This run uses the ASAP7 PDK with modified .lib files. The gates' delay, capacitance and power values were changed, so the results differ from those of the original ASAP7. The other PDK files (.lef, .gds, wire RC) are unchanged.

--- src/rtl/addsub_accumulator.sv ---
// addsub_accumulator
//   Single-entry accumulator stage around a WIDTH-bit adder/subtractor.
//   An operand is accepted in IDLE, folded into the accumulator on that same
//   edge, and the result (accumulator, carry, overflow, op count) is held in
//   RESULT until the sink takes it. The stage handles at most one operation
//   every two cycles. out_zero is a live decode of the accumulator.

module addsub_accumulator #(
  parameter int WIDTH = 4,
  parameter int CNT_W = 4
) (
  input  logic             clk,
  input  logic             rst_n,
  input  logic             in_valid,
  output logic             in_ready,
  input  logic [WIDTH-1:0] in_data,
  input  logic             in_sel,
  input  logic             in_clr,
  output logic             out_valid,
  input  logic             out_ready,
  output logic [WIDTH-1:0] out_acc,
  output logic             out_cout,
  output logic             out_ovf,
  output logic             out_zero,
  output logic [CNT_W-1:0] out_count
);

  typedef enum logic [0:0] {
    ST_IDLE   = 1'b0,
    ST_RESULT = 1'b1
  } state_t;

  state_t             state_q, state_d;
  logic [WIDTH-1:0]   acc_q,   acc_d;
  logic               cout_q,  cout_d;
  logic               ovf_q,   ovf_d;
  logic [CNT_W-1:0]   cnt_q,   cnt_d;

  // Operand conditioned for subtraction (one's complement; the +1 comes in as carry-in).
  logic [WIDTH-1:0]   bx_s;
  // One extra bit so the carry out of the MSB is kept.
  logic [WIDTH:0]     sum_s;
  logic               ovf_s;
  logic [CNT_W-1:0]   cnt_inc_s;

  // Datapath: add/subtract of the operand into the current accumulator, plus the saturating count step.
  always_comb begin
    bx_s      = in_data ^ {WIDTH{in_sel}};
    sum_s     = {1'b0, acc_q} + {1'b0, bx_s} + {{WIDTH{1'b0}}, in_sel};
    // Signed overflow: operands share a sign but the result sign differs.
    ovf_s     = (acc_q[WIDTH-1] == bx_s[WIDTH-1]) && (sum_s[WIDTH-1] != acc_q[WIDTH-1]);
    if (cnt_q != {CNT_W{1'b1}}) begin
      cnt_inc_s = cnt_q + {{(CNT_W-1){1'b0}}, 1'b1};
    end else begin
      cnt_inc_s = cnt_q;
    end
  end

  // Next-state and register-update decode; state is only touched on an accepted operand.
  always_comb begin
    state_d = state_q;
    acc_d   = acc_q;
    cout_d  = cout_q;
    ovf_d   = ovf_q;
    cnt_d   = cnt_q;
    case (state_q)
      ST_IDLE: begin
        if (in_valid) begin
          state_d = ST_RESULT;
          if (in_clr) begin
            acc_d  = in_data;
            cout_d = 1'b0;
            ovf_d  = 1'b0;
            cnt_d  = {{(CNT_W-1){1'b0}}, 1'b1};
          end else begin
            acc_d  = sum_s[WIDTH-1:0];
            cout_d = sum_s[WIDTH];
            ovf_d  = ovf_s;
            cnt_d  = cnt_inc_s;
          end
        end else begin
          state_d = ST_IDLE;
        end
      end
      ST_RESULT: begin
        // A new operand is never taken here, even when the sink drains the result this cycle.
        if (out_ready) begin
          state_d = ST_IDLE;
        end else begin
          state_d = ST_RESULT;
        end
      end
      default: begin
        state_d = ST_IDLE;
      end
    endcase
  end

  // State and result registers with asynchronous active-low reset.
  always_ff @(posedge clk or negedge rst_n) begin
    if (!rst_n) begin
      state_q <= ST_IDLE;
      acc_q   <= {WIDTH{1'b0}};
      cout_q  <= 1'b0;
      ovf_q   <= 1'b0;
      cnt_q   <= {CNT_W{1'b0}};
    end else begin
      state_q <= state_d;
      acc_q   <= acc_d;
      cout_q  <= cout_d;
      ovf_q   <= ovf_d;
      cnt_q   <= cnt_d;
    end
  end

  // Output decode straight from the registers.
  always_comb begin
    in_ready  = (state_q == ST_IDLE);
    out_valid = (state_q == ST_RESULT);
    out_acc   = acc_q;
    out_cout  = cout_q;
    out_ovf   = ovf_q;
    out_count = cnt_q;
    out_zero  = (acc_q == {WIDTH{1'b0}});
  end

endmodule

--- config.mk ---
export PLATFORM = asap7
export DESIGN_NAME = addsub_accumulator
export DESIGN_NICKNAME = d
export VERILOG_FILES = /design/src/rtl/addsub_accumulator.sv
export SDC_FILE = /design/constraint.sdc
export NUM_CORES = 1
export LEC_CHECK = 0
export ABC_AREA = 1
export BC_NLDM_LIB_FILES = /design/modified/asap7sc7p5t_AO_RVT_FF_nldm_211120.lib /design/modified/asap7sc7p5t_INVBUF_RVT_FF_nldm_220122.lib /design/modified/asap7sc7p5t_OA_RVT_FF_nldm_211120.lib /design/modified/asap7sc7p5t_SIMPLE_RVT_FF_nldm_211120.lib /design/modified/asap7sc7p5t_SEQ_RVT_FF_nldm_220123.lib
export BUFFER_PORTS_ARGS = -buffer_cell BUFx2_ASAP7_75t_R
export CAP_MARGIN = 20
export CORE_ASPECT_RATIO = 0.8
export CORE_MARGIN = 0.75
export CORE_UTILIZATION = 32
export CORNER = BC
export CTS_BUF_LIST = BUFx8_ASAP7_75t_R
export DETAILED_ROUTE_END_ITERATION = 12
export MAX_ROUTING_LAYER = M5
export PLACE_DENSITY_LB_ADDON = 0.25
export SLEW_MARGIN = 20
export SYNTH_ARGS = -nofsm -noshare
export SYNTH_HDL_FRONTEND = slang
export SYNTH_SLANG_ARGS = --single-unit
--- constraint.sdc ---
# times in ps, capacitances in fF
create_clock -name clk -period 280 [get_ports clk]
set_input_delay 56 -clock clk [delete_from_list [all_inputs] [get_ports clk]]
set_output_delay 56 -clock clk [all_outputs]
set_load 3 [all_outputs]
--- asap7_excerpts/config.mk ---
# Some lines of asap7/config.mk
# The design's config.mk overrides what is set with ?=.
export DONT_USE_CELLS          = *x1p*_ASAP7* *xp*_ASAP7*
export DONT_USE_CELLS          += SDF* ICG*
export PLACE_DENSITY ?= 0.60
export MIN_ROUTING_LAYER       ?= M2
export MIN_CLK_ROUTING_LAYER   ?= M4
export MAX_ROUTING_LAYER       ?= M7
--- asap7_excerpts/tech.lef ---
# Some lines of asap7/lef/asap7_tech_1x_201209.lef
LAYER M2
  TYPE ROUTING ;
  DIRECTION HORIZONTAL ;
  WIDTH 0.018 ;
  PITCH 0.045 0.036 ;
END M2
LAYER M3
  TYPE ROUTING ;
  DIRECTION VERTICAL ;
  PITCH 0.036 ;
  WIDTH 0.018 ;
END M3
LAYER M4
  TYPE ROUTING ;
  DIRECTION HORIZONTAL ;
  PITCH 0.048 ;
  WIDTH 0.024 ;
END M4
LAYER M5
  TYPE ROUTING ;
  DIRECTION VERTICAL ;
  PITCH 0.048 ;
  WIDTH 0.024 ;
END M5
LAYER M6
  TYPE ROUTING ;
  DIRECTION HORIZONTAL ;
  PITCH 0.064 ;
  WIDTH 0.032 ;
END M6
LAYER M7
  TYPE ROUTING ;
  DIRECTION VERTICAL ;
  PITCH 0.064 ;
  WIDTH 0.032 ;
  TYPE ROUTING ;
  DIRECTION VERTICAL ;
END M7
# Some lines of asap7/lef/asap7sc7p5t_28_R_1x_220121a.lef
SITE asap7sc7p5t
  CLASS CORE ;
  SIZE 0.054 BY 0.270 ;
END asap7sc7p5t
--- asap7_excerpts/setRC.tcl ---
# Some lines of asap7/setRC.tcl
# kohm/um and fF/um, for estimates until the routed wires are extracted.
set_layer_rc -layer M2 -resistance 4.62311E-02 -capacitance 1.84542E-01
set_layer_rc -layer M3 -resistance 3.63251E-02 -capacitance 1.53955E-01
set_layer_rc -layer M4 -resistance 2.03083E-02 -capacitance 1.89434E-01
set_layer_rc -layer M5 -resistance 1.93005E-02 -capacitance 1.71593E-01
set_layer_rc -layer M6 -resistance 1.18619E-02 -capacitance 1.76146E-01
set_layer_rc -layer M7 -resistance 1.25311E-02 -capacitance 1.47030E-01
set_wire_rc -signal -resistance 3.23151E-02 -capacitance 1.73323E-01
set_wire_rc -clock -resistance 5.13971E-02 -capacitance 1.44549E-01
--- asap7_excerpts/modified/cells.lib ---
/* modified .lib: these are not the original PDK's values */
/* Excerpt of the modified library that the flow read. It holds, for a selection of cell families,
   the type with the most total area after synthesis of the first run. Some cells of the worst setup
   path after synthesis of the first run are included. Some of that path's arcs have their delay
   table, with only the index points near the path's slews and loads. Where several tables fit an
   arc's edges, the slowest sets its delay; tables that set no delay on this path are left out.
   Further tables are examples, with their first few index points only. All files have the units and
   conditions of the first. Everything else is left out. */
/* /design/modified/asap7sc7p5t_AO_RVT_FF_nldm_211120.lib (modified) */
library (asap7sc7p5t_AO_RVT_FF_nldm_211120) {
  delay_model : table_lookup;
  capacitive_load_unit (1,ff);
  leakage_power_unit : "1pW";
  time_unit : "1ps";
  voltage_unit : "1V";
  nom_voltage : 0.77;
  lu_table_template (delay_template_7x7_x1) {
    variable_1 : input_net_transition;
    variable_2 : total_output_net_capacitance;
  }
  cell (AOI21x1_ASAP7_75t_R) {
    area : 0.11664;
    pin (Y) {
      direction : output;
      function : "(!A1 * !B) + (!A2 * !B)";
      max_capacitance : 23.04;
      timing () {
        related_pin : "B";
        timing_sense : negative_unate;
        timing_type : combinational;
        when : "(A1 * !A2)";
        cell_rise (delay_template_7x7_x1) {
          index_1 ("5, 10");
          index_2 ("1.44, 2.88");
          values ( \
            "8.61796, 12.0384", \
            "9.97597, 13.376" \
          );
        }
      }
    }
    pin (A1) {
      direction : input;
      capacitance : 0.991832;
      rise_capacitance : 0.978624;
      fall_capacitance : 0.991832;
    }
    pin (A2) {
      direction : input;
      capacitance : 0.871816;
      rise_capacitance : 0.871072;
      fall_capacitance : 0.871816;
    }
    pin (B) {
      direction : input;
      capacitance : 0.993296;
      rise_capacitance : 0.993296;
      fall_capacitance : 0.991304;
    }
  }
  cell (AOI22x1_ASAP7_75t_R) {
    area : 0.1458;
    leakage_power () {
      value : 76.0759;
    }
    pin (Y) {
      direction : output;
      function : "(!A1 * !B1) + (!A1 * !B2) + (!A2 * !B1) + (!A2 * !B2)";
      max_capacitance : 46.08;
    }
    pin (A1) {
      direction : input;
      capacitance : 0.959128;
      rise_capacitance : 0.959128;
      fall_capacitance : 0.945536;
    }
    pin (A2) {
      direction : input;
      capacitance : 1.06797;
      rise_capacitance : 1.06797;
      fall_capacitance : 1.06762;
    }
    pin (B1) {
      direction : input;
      capacitance : 0.882552;
      rise_capacitance : 0.881968;
      fall_capacitance : 0.882552;
    }
    pin (B2) {
      direction : input;
      capacitance : 0.998848;
      rise_capacitance : 0.98716;
      fall_capacitance : 0.998848;
    }
  }
}
/* /design/modified/asap7sc7p5t_INVBUF_RVT_FF_nldm_220122.lib (modified) */
library (asap7sc7p5t_INVBUF_RVT_FF_nldm_211120) {
  lu_table_template (delay_template_7x7_x1) {
    variable_1 : input_net_transition;
    variable_2 : total_output_net_capacitance;
  }
  power_lut_template (power_template_7x7_x1) {
    variable_1 : input_transition_time;
    variable_2 : total_output_net_capacitance;
  }
  cell (INVx1_ASAP7_75t_R) {
    area : 0.04374;
    leakage_power () {
      value : 22.179;
    }
    pin (Y) {
      direction : output;
      function : "!A";
      max_capacitance : 46.08;
      timing () {
        related_pin : "A";
        timing_sense : negative_unate;
        timing_type : combinational;
        cell_fall (delay_template_7x7_x1) {
          index_1 ("10, 20");
          index_2 ("0.72, 1.44, 2.88");
          values ( \
            "3.90088, 5.23823, 7.504", \
            "4.91132, 6.70573, 9.47687" \
          );
        }
      }
      internal_power () {
        related_pin : "A";
        rise_power (power_template_7x7_x1) {
          index_1 ("5, 10");
          index_2 ("0.72, 1.44");
          values ( \
            "0.237293, 0.24439", \
            "0.228473, 0.232744" \
          );
        }
      }
    }
    pin (A) {
      direction : input;
      capacitance : 0.546973;
      rise_capacitance : 0.546942;
      fall_capacitance : 0.546973;
    }
  }
  cell (INVx3_ASAP7_75t_R) {
    area : 0.0729;
    pin (Y) {
      direction : output;
      function : "!A";
      max_capacitance : 92.16;
      timing () {
        related_pin : "A";
        timing_sense : negative_unate;
        timing_type : combinational;
        cell_rise (delay_template_7x7_x1) {
          index_1 ("5, 10");
          index_2 ("1.44, 2.88, 5.76");
          values ( \
            "2.86066, 3.72971, 5.43769", \
            "3.64573, 4.78098, 6.56921" \
          );
        }
      }
    }
    pin (A) {
      direction : input;
      capacitance : 1.56756;
      rise_capacitance : 1.56694;
      fall_capacitance : 1.56756;
    }
  }
}
/* /design/modified/asap7sc7p5t_OA_RVT_FF_nldm_211120.lib (modified) */
library (asap7sc7p5t_OA_RVT_FF_nldm_211120) {
  lu_table_template (delay_template_7x7_x1) {
    variable_1 : input_net_transition;
    variable_2 : total_output_net_capacitance;
  }
  cell (OA21x2_ASAP7_75t_R) {
    area : 0.10206;
    leakage_power () {
      value : 107.738;
    }
    pin (Y) {
      direction : output;
      function : "(A1 * B) + (A2 * B)";
      max_capacitance : 92.16;
      timing () {
        related_pin : "A1";
        timing_sense : positive_unate;
        timing_type : combinational;
        cell_rise (delay_template_7x7_x1) {
          index_1 ("5, 10");
          index_2 ("1.44, 2.88");
          values ( \
            "14.3599, 16.6833", \
            "15.7017, 18.0256" \
          );
        }
      }
    }
    pin (A1) {
      direction : input;
      capacitance : 0.581256;
      rise_capacitance : 0.573513;
      fall_capacitance : 0.581256;
    }
    pin (A2) {
      direction : input;
      capacitance : 0.609581;
      rise_capacitance : 0.609581;
      fall_capacitance : 0.609516;
    }
    pin (B) {
      direction : input;
      capacitance : 0.598142;
      rise_capacitance : 0.598142;
      fall_capacitance : 0.591497;
    }
  }
}
/* /design/modified/asap7sc7p5t_SIMPLE_RVT_FF_nldm_211120.lib (modified) */
library (asap7sc7p5t_SIMPLE_RVT_FF_nldm_250407) {
  lu_table_template (delay_template_7x7) {
    variable_1 : input_net_transition;
    variable_2 : total_output_net_capacitance;
  }
  power_lut_template (power_template_7x7) {
    variable_1 : input_transition_time;
    variable_2 : total_output_net_capacitance;
  }
  cell (AND2x4_ASAP7_75t_R) {
    area : 0.1458;
    pin (Y) {
      direction : output;
      function : "(A * B)";
      max_capacitance : 184.32;
      timing () {
        related_pin : "B";
        timing_sense : positive_unate;
        timing_type : combinational;
        cell_rise (delay_template_7x7) {
          index_1 ("20, 40");
          index_2 ("2.88, 5.76");
          values ( \
            "15.7335, 17.9144", \
            "18.649, 20.8603" \
          );
        }
      }
    }
    pin (A) {
      direction : input;
      capacitance : 0.868783;
      rise_capacitance : 0.868783;
      fall_capacitance : 0.851374;
    }
    pin (B) {
      direction : input;
      capacitance : 0.837221;
      rise_capacitance : 0.835735;
      fall_capacitance : 0.837221;
    }
  }
  cell (AND3x1_ASAP7_75t_R) {
    area : 0.08748;
    cell_leakage_power : 50.2962;
    leakage_power () {
      value : 50.2962;
    }
    pin (Y) {
      direction : output;
      function : "(A * B * C)";
      max_capacitance : 46.08;
    }
    pin (A) {
      direction : input;
      capacitance : 0.503058;
      rise_capacitance : 0.502365;
      fall_capacitance : 0.503058;
    }
    pin (B) {
      direction : input;
      capacitance : 0.471584;
      rise_capacitance : 0.471584;
      fall_capacitance : 0.462983;
    }
    pin (C) {
      direction : input;
      capacitance : 0.496971;
      rise_capacitance : 0.496971;
      fall_capacitance : 0.487778;
    }
  }
  cell (FAx1_ASAP7_75t_R) {
    area : 0.20412;
    cell_leakage_power : 75.6236;
    leakage_power () {
      value : 75.6236;
    }
    pin (CON) {
      direction : output;
      function : "(!A * !B) + (!A * !CI) + (!B * !CI)";
      max_capacitance : 46.08;
      timing () {
        related_pin : "CI";
        timing_sense : negative_unate;
        timing_type : combinational;
        when : "(!A * B)";
        cell_rise (delay_template_7x7) {
          index_1 ("5, 10");
          index_2 ("1.44, 2.88");
          values ( \
            "16.6627, 23.9311", \
            "18.0552, 25.3758" \
          );
        }
      }
    }
    pin (SN) {
      direction : output;
      function : "(A * B * !CI) + (A * !B * CI) + (!A * B * CI) + (!A * !B * !CI)";
      max_capacitance : 46.08;
    }
    pin (A) {
      direction : input;
      capacitance : 1.83895;
      rise_capacitance : 1.83895;
      fall_capacitance : 1.83726;
    }
    pin (B) {
      direction : input;
      capacitance : 2.01778;
      rise_capacitance : 2.01484;
      fall_capacitance : 2.01778;
    }
    pin (CI) {
      direction : input;
      capacitance : 1.48616;
      rise_capacitance : 1.48414;
      fall_capacitance : 1.48616;
    }
  }
  cell (NAND2x1_ASAP7_75t_R) {
    area : 0.08748;
    cell_leakage_power : 70.8321;
    leakage_power () {
      value : 70.8321;
    }
    pin (Y) {
      direction : output;
      function : "(!A) + (!B)";
      max_capacitance : 46.08;
      timing () {
        related_pin : "A";
        timing_sense : negative_unate;
        timing_type : combinational;
        cell_rise (delay_template_7x7) {
          index_1 ("5, 10");
          index_2 ("0.72, 1.44");
          values ( \
            "5.42846, 6.83004", \
            "6.57579, 7.98574" \
          );
        }
      }
    }
    pin (A) {
      direction : input;
      capacitance : 1.0574;
      rise_capacitance : 1.0574;
      fall_capacitance : 1.0244;
    }
    pin (B) {
      direction : input;
      capacitance : 1.05894;
      rise_capacitance : 1.05736;
      fall_capacitance : 1.05894;
    }
  }
  cell (NOR2x1_ASAP7_75t_R) {
    area : 0.08748;
    cell_leakage_power : 27.065;
    leakage_power () {
      value : 27.065;
    }
    pin (Y) {
      direction : output;
      function : "(!A * !B)";
      max_capacitance : 46.08;
      timing () {
        related_pin : "A";
        timing_sense : negative_unate;
        timing_type : combinational;
        cell_fall (delay_template_7x7) {
          index_1 ("5, 10");
          index_2 ("0.72, 1.44, 2.88");
          values ( \
            "3.69227, 4.63798, 6.46303", \
            "4.49153, 5.4466, 7.28252" \
          );
        }
      }
      timing () {
        related_pin : "B";
        timing_sense : negative_unate;
        timing_type : combinational;
        cell_fall (delay_template_7x7) {
          index_1 ("5, 10");
          index_2 ("1.44, 2.88");
          values ( \
            "4.02163, 5.86233", \
            "4.80833, 6.66698" \
          );
        }
      }
      internal_power () {
        related_pin : "B";
        rise_power (power_template_7x7) {
          index_1 ("5, 10");
          index_2 ("0.72, 1.44, 2.88");
          values ( \
            "0.955754, 0.977842, 0.995606", \
            "0.931197, 0.949514, 0.973653" \
          );
        }
      }
    }
    pin (A) {
      direction : input;
      capacitance : 0.904235;
      rise_capacitance : 0.873783;
      fall_capacitance : 0.904235;
    }
    pin (B) {
      direction : input;
      capacitance : 0.916478;
      rise_capacitance : 0.916478;
      fall_capacitance : 0.914851;
    }
  }
  cell (TIEHIx1_ASAP7_75t_R) {
    area : 0.04374;
    cell_leakage_power : 0.605392;
    leakage_power () {
      value : 0.605392;
    }
    pin (H) {
      direction : output;
      function : "1";
    }
  }
  cell (XOR2x2_ASAP7_75t_R) {
    area : 0.16038;
    cell_leakage_power : 123.022;
    leakage_power () {
      value : 123.022;
    }
    pin (Y) {
      direction : output;
      function : "(A * !B) + (!A * B)";
      max_capacitance : 92.16;
      timing () {
        related_pin : "A";
        timing_sense : non_unate;
        timing_type : combinational;
        cell_rise (delay_template_7x7) {
          index_1 ("5, 10, 20");
          index_2 ("1.44, 2.88");
          values ( \
            "15.4908, 17.2245", \
            "16.4748, 18.2112", \
            "18.1861, 19.924" \
          );
        }
      }
    }
    pin (A) {
      direction : input;
      capacitance : 0.826536;
      rise_capacitance : 0.762537;
      fall_capacitance : 0.826536;
    }
    pin (B) {
      direction : input;
      capacitance : 0.897844;
      rise_capacitance : 0.897844;
      fall_capacitance : 0.892416;
    }
  }
}
/* /design/modified/asap7sc7p5t_SEQ_RVT_FF_nldm_220123.lib (modified) */
library (asap7sc7p5t_SEQ_RVT_FF_nldm_220123) {
  lu_table_template (delay_template_7x7) {
    variable_1 : input_net_transition;
    variable_2 : total_output_net_capacitance;
  }
  power_lut_template (passive_power_template_7x1) {
    variable_1 : input_transition_time;
  }
  cell (DFFASRHQNx1_ASAP7_75t_R) {
    area : 0.37908;
    leakage_power () {
      value : 194.484;
    }
    pin (QN) {
      direction : output;
      function : "IQN";
      max_capacitance : 46.08;
      timing () {
        related_pin : "CLK";
        timing_sense : non_unate;
        timing_type : rising_edge;
        cell_rise (delay_template_7x7) {
          index_1 ("5, 10");
          index_2 ("0.72, 1.44");
          values ( \
            "29.9246, 32.7854", \
            "31.1518, 34.0208" \
          );
        }
      }
    }
    pin (CLK) {
      direction : input;
      capacitance : 0.407553;
      rise_capacitance : 0.407553;
      fall_capacitance : 0.407396;
      internal_power () {
        when : "(!D * !RESETN * !SETN * !QN)";
        rise_power (passive_power_template_7x1) {
          index_1 ("5, 10");
          values ( \
            "0.38133, 0.375812" \
          );
        }
      }
    }
    pin (D) {
      direction : input;
      capacitance : 0.504977;
      rise_capacitance : 0.504977;
      fall_capacitance : 0.502614;
    }
    pin (RESETN) {
      direction : input;
      capacitance : 0.650356;
      rise_capacitance : 0.650356;
      fall_capacitance : 0.648245;
    }
    pin (SETN) {
      direction : input;
      capacitance : 0.943213;
      rise_capacitance : 0.941309;
      fall_capacitance : 0.943213;
    }
    ff (IQN,IQNN) {
      clear : "!SETN";
      clocked_on : "CLK";
      next_state : "!D";
      preset : "!RESETN";
    }
  }
}
(results with the modified .lib)
* After elaboration in Yosys (flattened, before gate mapping)
Index checks and enable logic that the tools add are counted.
Word-level totals: bits in registers 11, bits of input ports 10, output and inout port bits 13, logic and storage cells 26
Operators by class: add/subtract/negate cells 3, equal/unequal tests 3, mux-type cells 8, bitwise gates (word level) 2, reduce and logical (&&, ||, !) cells 5
Operators with widths (number):
- $mux W4 | 3
- $add A4 B4 Y5 | 1
- $add A5 B1 Y5 | 1
- $add A4 B1 Y4 const B | 1
- $logic_not A4 Y1 | 1
- $mux W1 | 4
- $ne A4 B4 Y1 const B | 1
- $xor A4 B4 Y4 | 1
- $reduce_and A3 Y1 | 1
- $pmux W1 S2 | 1
- $reduce_and A2 Y1 | 1
- $reduce_bool A2 Y1 | 1
- $eq A1 B1 Y1 | 1
- $logic_and A1 B1 Y1 | 1
- $ne A1 B1 Y1 | 1
- $not A1 Y1 | 1

* Logic depth before layout (Yosys ltp)
Gate-level depths: netlist of the first run.
word-level depth 6, mapped depth 11, depth with buffers taken out 11

* Worst setup path before layout of the first run
OpenSTA, ideal clock, no wires.
kind input-to-reg, from input port in_sel, to register cout_q, in the netlist out_cout, setup time 11.6 ps, data arrival time 124.4 ps, data required time 268.4 ps, slack 144.0 ps, stages 9, buffers on the path 0, cell sequence NOR2x1 > AOI21x1 > INVx1 > FAx1 > AND2x4 > NOR3x1 > NOR2x1 > NOR2x1 > INVx3
Between the ends: longest elaborated chain between the ends 4
RTL lines:
- start, declared | RTL line 17 | input logic in_sel,
- $xor A4 B4 Y4 | RTL line 48 | bx_s = in_data ^ {WIDTH{in_sel}};
- $add A4 B4 Y5 | RTL line 49 | sum_s = {1'b0, acc_q} + {1'b0, bx_s} + {{WIDTH{1'b0}}, in_sel};
- $add A5 B1 Y5 * | RTL line 49
- $mux W1 * | RTL line 70 | if (in_clr) begin
- end signal, assigned | RTL line 110 | cout_q <= cout_d;
- end, declared | RTL line 35 | logic cout_q, cout_d;
Mark *: on every way between the ends. The rest lies on a longest branch, timed or not. A chain may end at the register's enable or synchronous reset.

* Final worst setup path of the first run
from register acc_q[1], in the netlist out_acc[1], to output port out_zero
Between the ends: longest elaborated chain between the ends 1
RTL lines:
- start, declared | RTL line 34 | logic [WIDTH-1:0] acc_q, acc_d;
- start signal, assigned | RTL line 103 | acc_q <= {WIDTH{1'b0}};
- $logic_not A4 Y1 | RTL line 124 | out_zero = (acc_q == {WIDTH{1'b0}});
- end, declared | RTL line 24 | output logic out_zero,
No other way between the ends.

* Use of the excerpt's cells after synthesis of the first run
Cells by type:
- DFFASRHQNx1 | number 11, area 4.170 um^2
- NOR2x1 | number 28, area 2.449 um^2
- INVx1 | number 22, area 0.962 um^2
- XOR2x2 | number 3, area 0.481 um^2
- AOI22x1 | number 3, area 0.437 um^2
- AND3x1 | number 4, area 0.350 um^2
- OA21x2 | number 3, area 0.306 um^2
- AOI21x1 | number 2, area 0.233 um^2
- FAx1 | number 1, area 0.204 um^2
- NAND2x1 | number 2, area 0.175 um^2
- AND2x4 | number 1, area 0.146 um^2
- INVx3 | number 2, area 0.146 um^2
- TIEHIx1 | number 1, area 0.044 um^2
- types not in the excerpt (10) | number 28, area 3.426 um^2
- total | number 111, area 13.530 um^2

* Cell delays on the worst setup path before layout of the first run
OpenSTA, ideal clock, no wires.
Start of the path: kind input-to-reg, arrival at the input port 56.0 ps
Arc by arc:
- NOR2x1 | timing arc A to Y, transitions rise to fall, slew at the input 0.0 ps, fanout 1, load 0.99 fF, cell delay 3.2 ps, arrival at the output 59.2 ps
- AOI21x1 | timing arc B to Y, transitions fall to rise, slew at the input 4.4 ps, fanout 2, load 1.46 fF, cell delay 8.5 ps, arrival at the output 67.8 ps
- INVx1 | timing arc A to Y, transitions rise to fall, slew at the input 13.7 ps, fanout 1, load 1.49 fF, cell delay 5.9 ps, arrival at the output 73.6 ps
- FAx1 | timing arc CI to CON, transitions fall to rise, slew at the input 7.1 ps, fanout 2, load 1.71 fF, cell delay 18.6 ps, arrival at the output 92.2 ps
- AND2x4 | timing arc B to Y, transitions rise to rise, slew at the input 35.5 ps, fanout 2, load 2.38 fF, cell delay 17.6 ps, arrival at the output 109.8 ps
- NOR3x1 | timing arc A to Y, transitions rise to fall, slew at the input 7.2 ps, fanout 1, load 0.91 fF, cell delay 4.1 ps, arrival at the output 114.0 ps
- NOR2x1 | timing arc B to Y, transitions fall to rise, slew at the input 7.3 ps, fanout 1, load 0.92 fF, cell delay 3.8 ps, arrival at the output 117.8 ps
- NOR2x1 | timing arc B to Y, transitions rise to fall, slew at the input 5.0 ps, fanout 1, load 1.57 fF, cell delay 4.2 ps, arrival at the output 122.0 ps
- INVx3 | timing arc A to Y, transitions fall to rise, slew at the input 6.4 ps, fanout 1, load 0.50 fF, cell delay 2.5 ps, arrival at the output 124.4 ps
At the end point: data arrival time 124.4 ps, data required time 268.4 ps, slack 144.0 ps

(results with the modified .lib)
==> results of run 1 <==
## power groups by stage
stage,combinational (W),sequential [W],clock (W)
global route,0.000253,0.000119,0.0000887
global placement,0.000239,0.000118,0
floorplan,0.000191,0.000116,0
CTS,0.000241,0.000118,0.0000861
detailed placement,0.000240,0.000119,0
finish,0.000239,0.000117,0.0000855
## synthesized netlist by cell type, drive strengths merged
master,number
AND2,2
AND3,4
AND4,1
AOI21,2
AOI211,1
AOI22,3
DFFASRHQN,11
FA,1
INV,33
NAND2,2
NOR2,34
NOR3,8
OA21,3
OAI21,1
TIEHI,1
XNOR2,1
XOR2,3
## per-stage QoR
stage	std cells	area [sq um]	total power, W	util [%]
2_1_floorplan	121	13.97	0.0003073	-
3_3_place_gp	185	16.80	0.0003573	40.94
3_5_place_dp	185	16.80	0.0003590	40.94
4_1_cts	189	17.36	0.0004452	42.32
5_1_grt	189	17.36	0.0004610	42.32
6_report	189	17.36	0.0004424	42.32
## routing by layer
metal  track usage (%)  vias up  share of wire (%)
M4               1.935       21                4.2
M2               11.10      500                 42
M7                   -        -                  0
M3               10.04       37                 46
M1                   -      384                  -
M6                   -        0                  0
M5               2.507        0                7.2
## cells in the final DEF, fill, tap and decap left out, drive strengths merged
cell type  Yosys  layout
NOR2          34      34
INV           33      34
BUF            0      25
DFFASRHQN     11      11
TIEHI          1      11
NOR3           8       8
AND3           4       4
OA21           3       3
AOI22          3       3
XOR2           3       3
AOI21          2       2
NAND2          2       2
AND2           2       2
XNOR2          1       1
OAI21          1       1
AND4           1       1
AOI211         1       1
FA             1       1
## flip-flops by register name (all words and copies together), names as in the netlist
name / flops
out_cout: 1
out_count: 4
out_valid: 1
out_acc: 4
out_ovf: 1
## logic make-up after synthesis
family	after synthesis	synth area share, %
adder cells (fa/ha/maj)	1	1.509
AO/OA/AOI/OAI	10	9.375
XOR/XNOR	4	4.849
other	1	0.3233
flip-flops	11	30.82
AND/OR/NAND/NOR	51	40.41
buffers and inverters	33	12.72
## layout make-up
type                       count  share of cell area, %
clock buffer                   3                  3.023
clock inverter                 1                 0.2519
inverter                      33                  9.908
multi-input combinational     66                  43.74
sequential                    11                  24.01
tap                           42                  7.053
tie                           11                  2.771
timing repair buffer          22                  9.236
## path summary, 6_finish.rpt
kind,endpoint,slack [ps],depth (start not counted)
worst min register to register,out_ovf,35,3
worst min-delay path,out_count[3],31,1
min in group clk,out_ovf,35,3
worst max register to register,out_acc[1],158,6
max in group asynchronous,out_acc[3],242,1
worst max-delay path,out_zero,118,2
==> results_dict.tcl, run 1 <==
set metrics [dict create \
    grt_pass1_vias 980 \
    ys_seq_elements 11 \
    grt_pass1_wl_um 417 \
    critical_path.top_delay_family "flip-flops" \
    via_count 942 \
    cp_slowest_cell "DFFASRHQNx1" \
    cp.required_ps 224 \
    cts_resized 0 \
    hpwl_um 200.8 \
    route.m4.wl_um 10 \
    internal_power_w 0.0002906 \
    grt.total_usage_pct 6.799 \
    drt_iter0_markers 13 \
    end_kind "primary output" \
    synth_cells 111 \
    clock_sinks 11 \
    hp-class "in -> async" \
    post-route-period-util_pct 57.76 \
    cts_buffer_depth 2 \
    vdd_drop_max_mv 4.328 \
    routed_via_density 4.984 \
    die_x_um 8.769 \
    synthTopCellsByArea "DFFASRHQNx1 (31%), NOR2x1 (18%), NOR3x1 (9.5%)" \
    critPathLaunch "out_acc[1]" \
    slew_violations 0 \
    pwr-share-clk_pct 19.3 \
    avgSynthCellArea_sq_um 0.1219 \
    wl_um 237 \
    wl_m2_um 99 \
    fill_cells 221 \
    fmax_mhz 6183 \
    switching_share_pct 34.32 \
    tns_ps 0 \
    power_switching_w 0.0001519 \
    wl_m3_um 109 \
    rsz0062_at_grt "false" \
    arrival_ps 106 \
    worstPathMaxFanout 4 \
    fp-row-count 21 \
    routedWlPerCell_um 1.254 \
    synth_cell_types 23 \
    slowest_delay_ps 43 \
    core_area_sq_um 41.03 \
    fin_skew_ps 0.5216 \
    reg2reg_from "out_acc[0]" \
    die_y_um 7.315 \
    power.static_leakage_nw 5.887 \
    cts_max_level 1 \
    worst_pin_slew_ps 37.07 \
    share_seq_of_total_power_pct 26.6 \
    layout-drive-gt1-share_pct 34.01 \
    ant_nets 0 \
    multi_input_area_sq_um 7.596 \
    regArea_sq_um 4.170 \
    place_congestion 0.5134 \
    clkSlewWorstSetupHoldPaths_ps 7 \
    num-nets-final 159 \
    cts_tree "done" \
    area_growth_pct 28.34 \
    powerDensity_nw_per_um2 25480 \
    pwr-share-comb_pct 54.1 \
    status "finished clean" \
    layout_min_cycle_time_ps 161.7 \
    cts_setup_buffers 0 \
    setup_ws_ps 118.3 \
    crit_chain "AND4x1 > BUFx2" \
    die-area_sq_um 64.15 \
    maxCapViolCount 0 \
    hold_ws_ps 30.58 \
    drcViolationCount 0 \
    grt-ovfl-total 0 \
    criticalPathCategory "reg -> out" \
    synth_area_sq_um 13.53 \
    cts_buffers 3 \
    synth-seq-area-share_pct 30.82 \
    diodes 0 \
    synth_area_leader_cell "DFFASRHQNx1" \
    yosys_warnings 1 \
    clock_latency_ps 27 \
    path_buf_inv 1 \
    io_buffers 22 \
    num_io_pins 23 \
    cts_root_buffer "BUFx8" \
    synth_top_area_share_pct 30.82 \
    initial_core_util_pct 32.98 \
    setup_viol 0 \
    hold_viol_final 0 \
    place_ws_ps 122.4 \
    cts_hold_buf 0 \
    maxSlewHeadroom_pct 88.41 \
    grt_max_degree 12 \
    critPathLaunchType "flip-flop" \
    firstDrtPassIters 2 \
]
Power figures use the tool's default switching activity.
==> run 2: changes to the inputs <==
clock period = 142 ps   (was 280 ps; I/O delays follow)
(results with the modified .lib)
==> run 2 against run 1 <==
  * Core utilization unchanged
  * Cell count stayed put
  * Clock power rose by 96%
  * Register-to-register slack got worse by 140 ps
  * Largest cell class unchanged
  * Clock skew barely moved
  * Highest routed layer unchanged
  * Non-clock buffer count unchanged
  * Largest power group unchanged
  * Count of clock-buffer cells in the layout is the same
==> results_dict.tcl, run 2 (synthesized netlist as in run 1, its figures left out) <==
set metrics [dict create \
    num-nets-final 159 \
    die_x_um 8.769 \
    place_ws_ps 11.70 \
    maxCapViolCount 0 \
    cts_buffers 3 \
    grt_pass1_vias 975 \
    routedWlPerCell_um 1.238 \
    drt_iter0_markers 18 \
    arrival_ps 105 \
    worstPathMaxFanout 4 \
    initial_core_util_pct 32.98 \
    fin_skew_ps 0.5395 \
    stdcell_area_sq_um 17.36 \
    routed_via_density 5.005 \
    die-area_sq_um 64.15 \
    placed_cell_area_sq_um 16.80 \
    critPathLaunchType "flip-flop" \
    setup_ws_ps 8.321 \
    core_area_sq_um 41.03 \
    criticalPathCategory "reg -> out" \
    via_count 946 \
    cts_root_buffer "BUFx8" \
    clock_sinks 11 \
    layout_min_cycle_time_ps 133.7 \
    area_growth_pct 28.34 \
    diodes 0 \
    firstDrtPassIters 2 \
    layout_commonest_cell "NOR2x1" \
    ant_nets 0 \
    hpwl_um 199.4 \
    die_y_um 7.315 \
    clock_latency_ps 27 \
    setup_viol 0 \
    power.static_leakage_nw 5.887 \
    place_congestion 0.5135 \
    drcViolationCount 0 \
    grt_pass1_wl_um 410 \
    tns_ps 0 \
    grt-ovfl-total 0 \
    fmax_mhz 7481 \
    cts_max_level 1 \
    grt_max_degree 12 \
    wl_um 234 \
    final_cell_mix "NOR2x1 (28), INVx1 (23), BUFx2 (22)" \
    cp.required_ps 114 \
    grt.total_usage_pct 6.707 \
    end_kind "primary output" \
    cts_resized 0 \
    worst_pin_slew_ps 36.95 \
    io_buffers 22 \
    hold_viol_final 0 \
    fp-row-count 21 \
    clkSlewWorstSetupHoldPaths_ps 7 \
    layout-drive-gt1-share_pct 34.01 \
    fill_cells 217 \
    vdd_drop_max_mv 9.652 \
    maxSlewHeadroom_pct 88.45 \
    report.power.total_w 0.0008722 \
    rsz0062_at_grt "false" \
    status "finished clean" \
    hp-class "in -> async" \
    slew_violations 0 \
    cts_hold_buf 0 \
    cts_tree "done" \
    cts_setup_buffers 0 \
    num_io_pins 23 \
    powerDensity_nw_per_um2 50230 \
    cts_buffer_depth 2 \
    post-route-period-util_pct 94.14 \
]
run 2: cell counts in the layout (fill, tap and decap cells not counted):
Identical to the previous run, type by type.
run 2: layout make-up:
class | count | area [sq um] | share of cell area [%]
inverters | 33 | 1.720 | 9.908
repair buffers | 22 | 1.604 | 9.236
clock inverters | 1 | 0.04374 | 0.2519
tie cells | 11 | 0.4811 | 2.771
multi-input cells | 66 | 7.596 | 43.74
well taps | 42 | 1.225 | 7.053
clock buffers | 3 | 0.5249 | 3.023
flip-flops and latches | 11 | 4.170 | 24.01
run 2: power breakdown:
part	internal [W]	switching [W]	total [W]
combinational	0.000259	0.000213	0.000472
clock	0.000129	0.0000388	0.000168
sequential	0.000184	0.0000476	0.000232
run 2: worst max-delay path, cell delays in order (launching register included):
cell and delay (ps):
DFFASRHQNx1 43, AND4x1 22, BUFx2 14
run 2: worst paths after layout:
check / startpoint / endpoint / slack, ps / cells after the start
max: out_acc[1] / out_zero / 8 / 2
min: rst_n / out_count[3] / 3 / 1
max reg2reg: out_acc[0] / out_acc[1] / 18 / 6
min reg2reg: out_ovf / out_ovf / 34 / 3
max in group asynchronous: rst_n / out_acc[3] / 131 / 1
min in group clk: out_ready / out_valid / 7 / 2
run 2: stage by stage:
step,hold WS (ps),instances,utilization [%]
finish,3.371,189,42.32
global route,3.827,189,42.32
CTS,3.897,189,42.32
detailed placement,33.75,185,40.94
global placement,33.70,185,40.94
floorplan,14.71,121,-
run 2: layer usage:
layer	track usage (%)	vias to the layer above	wire length, um
M3	9.779	35	106
M5	2.722	0	18
M1	-	384	-
M6	-	0	0
M2	10.81	508	100
M7	-	-	0
M4	2.000	19	10
==> run 3: changes to the inputs <==
SETUP_SLACK_MARGIN = 20.0   (was unset)
(results with the modified .lib)
==> run 3 against run 2 <==
  * Sequential cell count did not move
  * Sequential power decreased by 6%
  * Sequential share of layout area is 1.6 points lower
  * Critical path type unchanged
  * Critical endpoint unchanged
  * Largest power group unchanged
==> results_dict.tcl, run 3 (synthesized netlist as in run 1, its figures left out) <==
set metrics [dict create \
    status "finished clean" \
    clock_sinks 11 \
    hpwl_um 199.4 \
    drt_iter0_markers 8 \
    fp-row-count 21 \
    final_cell_mix "NOR2x1 (28), INVx1 (22), BUFx2 (18)" \
    criticalPathCategory "reg -> out" \
    grt_max_degree 12 \
    fill_cells 213 \
    routedWlPerCell_um 1.235 \
    num_io_pins 23 \
    arrival_ps 97 \
    io_buffers 22 \
    cts_hold_buf 0 \
    cts_max_level 1 \
    internal_power_w 0.0006743 \
    power_switching_w 0.0003195 \
    tns_ps 0 \
    grt-ovfl-total 0 \
    via_count 982 \
    worstPathMaxFanout 3 \
    maxCapViolCount 0 \
    routed_via_density 4.910 \
    pwr-share-comb_pct 61.3 \
    die_x_um 8.769 \
    drcViolationCount 0 \
    power.static_leakage_nw 6.449 \
    die-area_sq_um 64.15 \
    cp.required_ps 114 \
    diodes 0 \
    post-route-period-util_pct 88.08 \
    die_y_um 7.315 \
    firstDrtPassIters 2 \
    worst_pin_slew_ps 33.08 \
    clkSlewWorstSetupHoldPaths_ps 7 \
    fin_skew_ps 0.5440 \
    cts_root_buffer "BUFx8" \
    grt_pass1_vias 999 \
    grt_pass1_wl_um 428 \
    slew_violations 0 \
    layout_commonest_cell "NOR2x1" \
    switching_share_pct 32.15 \
    pwr-share-clk_pct 16.9 \
    cts_buffers 3 \
    share_seq_of_total_power_pct 21.9 \
    fmax_mhz 7995 \
    maxSlewHeadroom_pct 89.66 \
    core_area_sq_um 41.03 \
    cts_buffer_depth 2 \
    area_growth_pct 37.50 \
    hp-class "in -> async" \
    wl_um 247 \
    vdd_drop_max_mv 11.32 \
    hold_viol_final 0 \
    setup_viol 0 \
    ant_nets 0 \
    grt.total_usage_pct 6.966 \
    cts_tree "done" \
    layout_min_cycle_time_ps 125.1 \
    initial_core_util_pct 32.98 \
    place_congestion 0.5135 \
    clock_latency_ps 27 \
    layout-drive-gt1-share_pct 39.24 \
    num-nets-final 170 \
    end_kind "primary output" \
    critPathLaunchType "flip-flop" \
    powerDensity_nw_per_um2 53420 \
    rsz0062_at_grt "true" \
    fin_util_pct 45.34 \
]
run 3: cell count changes in the layout (fill, tap and decap cells not counted), sizes merged:
| cell | before | now |
|---|---|---|
| BUF | 25 | 36 |
run 3: routing by layer:
metal  track usage, %  wire length (um)
M4              2.000                10
M5              2.722                16
M2              11.16               104
M6                  -                 0
M7                  -                 0
M3              10.36               115
run 3: critical path, cell delays in order, from the launching register on:
cell and delay [ps]:
DFFASRHQNx1 37, AND4x1 20, BUFx3 12
run 3: area by class of cell:
cell class	count	area [sq um]	area share, %
multi-input cells	66	7.596	40.83
repair buffers	33	2.799	15.05
tie cells	11	0.4811	2.586
clock buffers	3	0.5249	2.821
flip-flops and latches	11	4.170	22.41
clock inverters	1	0.04374	0.2351
inverters	33	1.764	9.483
well taps	42	1.225	6.583
run 3: power by group through the flow:
stage	clock network, W	registers [W]	logic [W]
after CTS	0.000170	0.000222	0.000522
final	0.000167	0.000217	0.000609
after floorplan	0	0.000229	0.000377
after global placement	0	0.000232	0.000472
after detailed placement	0	0.000234	0.000474
after global routing	0.000175	0.000221	0.000636
run 3: what timing repair did:
item                       4_1_cts  5_1_grt
setup buffers                    4        7
pin swaps                        1        4
setup endpoints to repair        3        7
resized for setup                1       12
run 3: metrics by stage:
step / instance area, sq um / hold WS (ps) / setup WS [ps] / cells / power [W]
finish: 18.60 / 3.372 / 16.93 / 200 / 0.0009938
global route: 18.60 / 3.827 / 13.74 / 200 / 0.001032
floorplan: 13.97 / 14.71 / 25.70 / 121 / 0.0006060
CTS: 17.73 / 3.897 / 16.07 / 193 / 0.0009139
global placement: 16.80 / 33.70 / 13.83 / 185 / 0.0007046
detailed placement: 16.80 / 33.75 / 11.70 / 185 / 0.0007079
run 3: path summary, 6_finish.rpt:
check                      cells after the start           end       start  slack [ps]
min reg2reg                                    3       out_ovf     out_ovf          34
max reg2reg                                    8      out_cout  out_acc[0]          25
min                                            1  out_count[3]       rst_n           3
min in group clk                               2     out_valid   out_ready           7
max in group asynchronous                      1    out_acc[3]       rst_n         131
max                                            2      out_zero  out_acc[0]          17
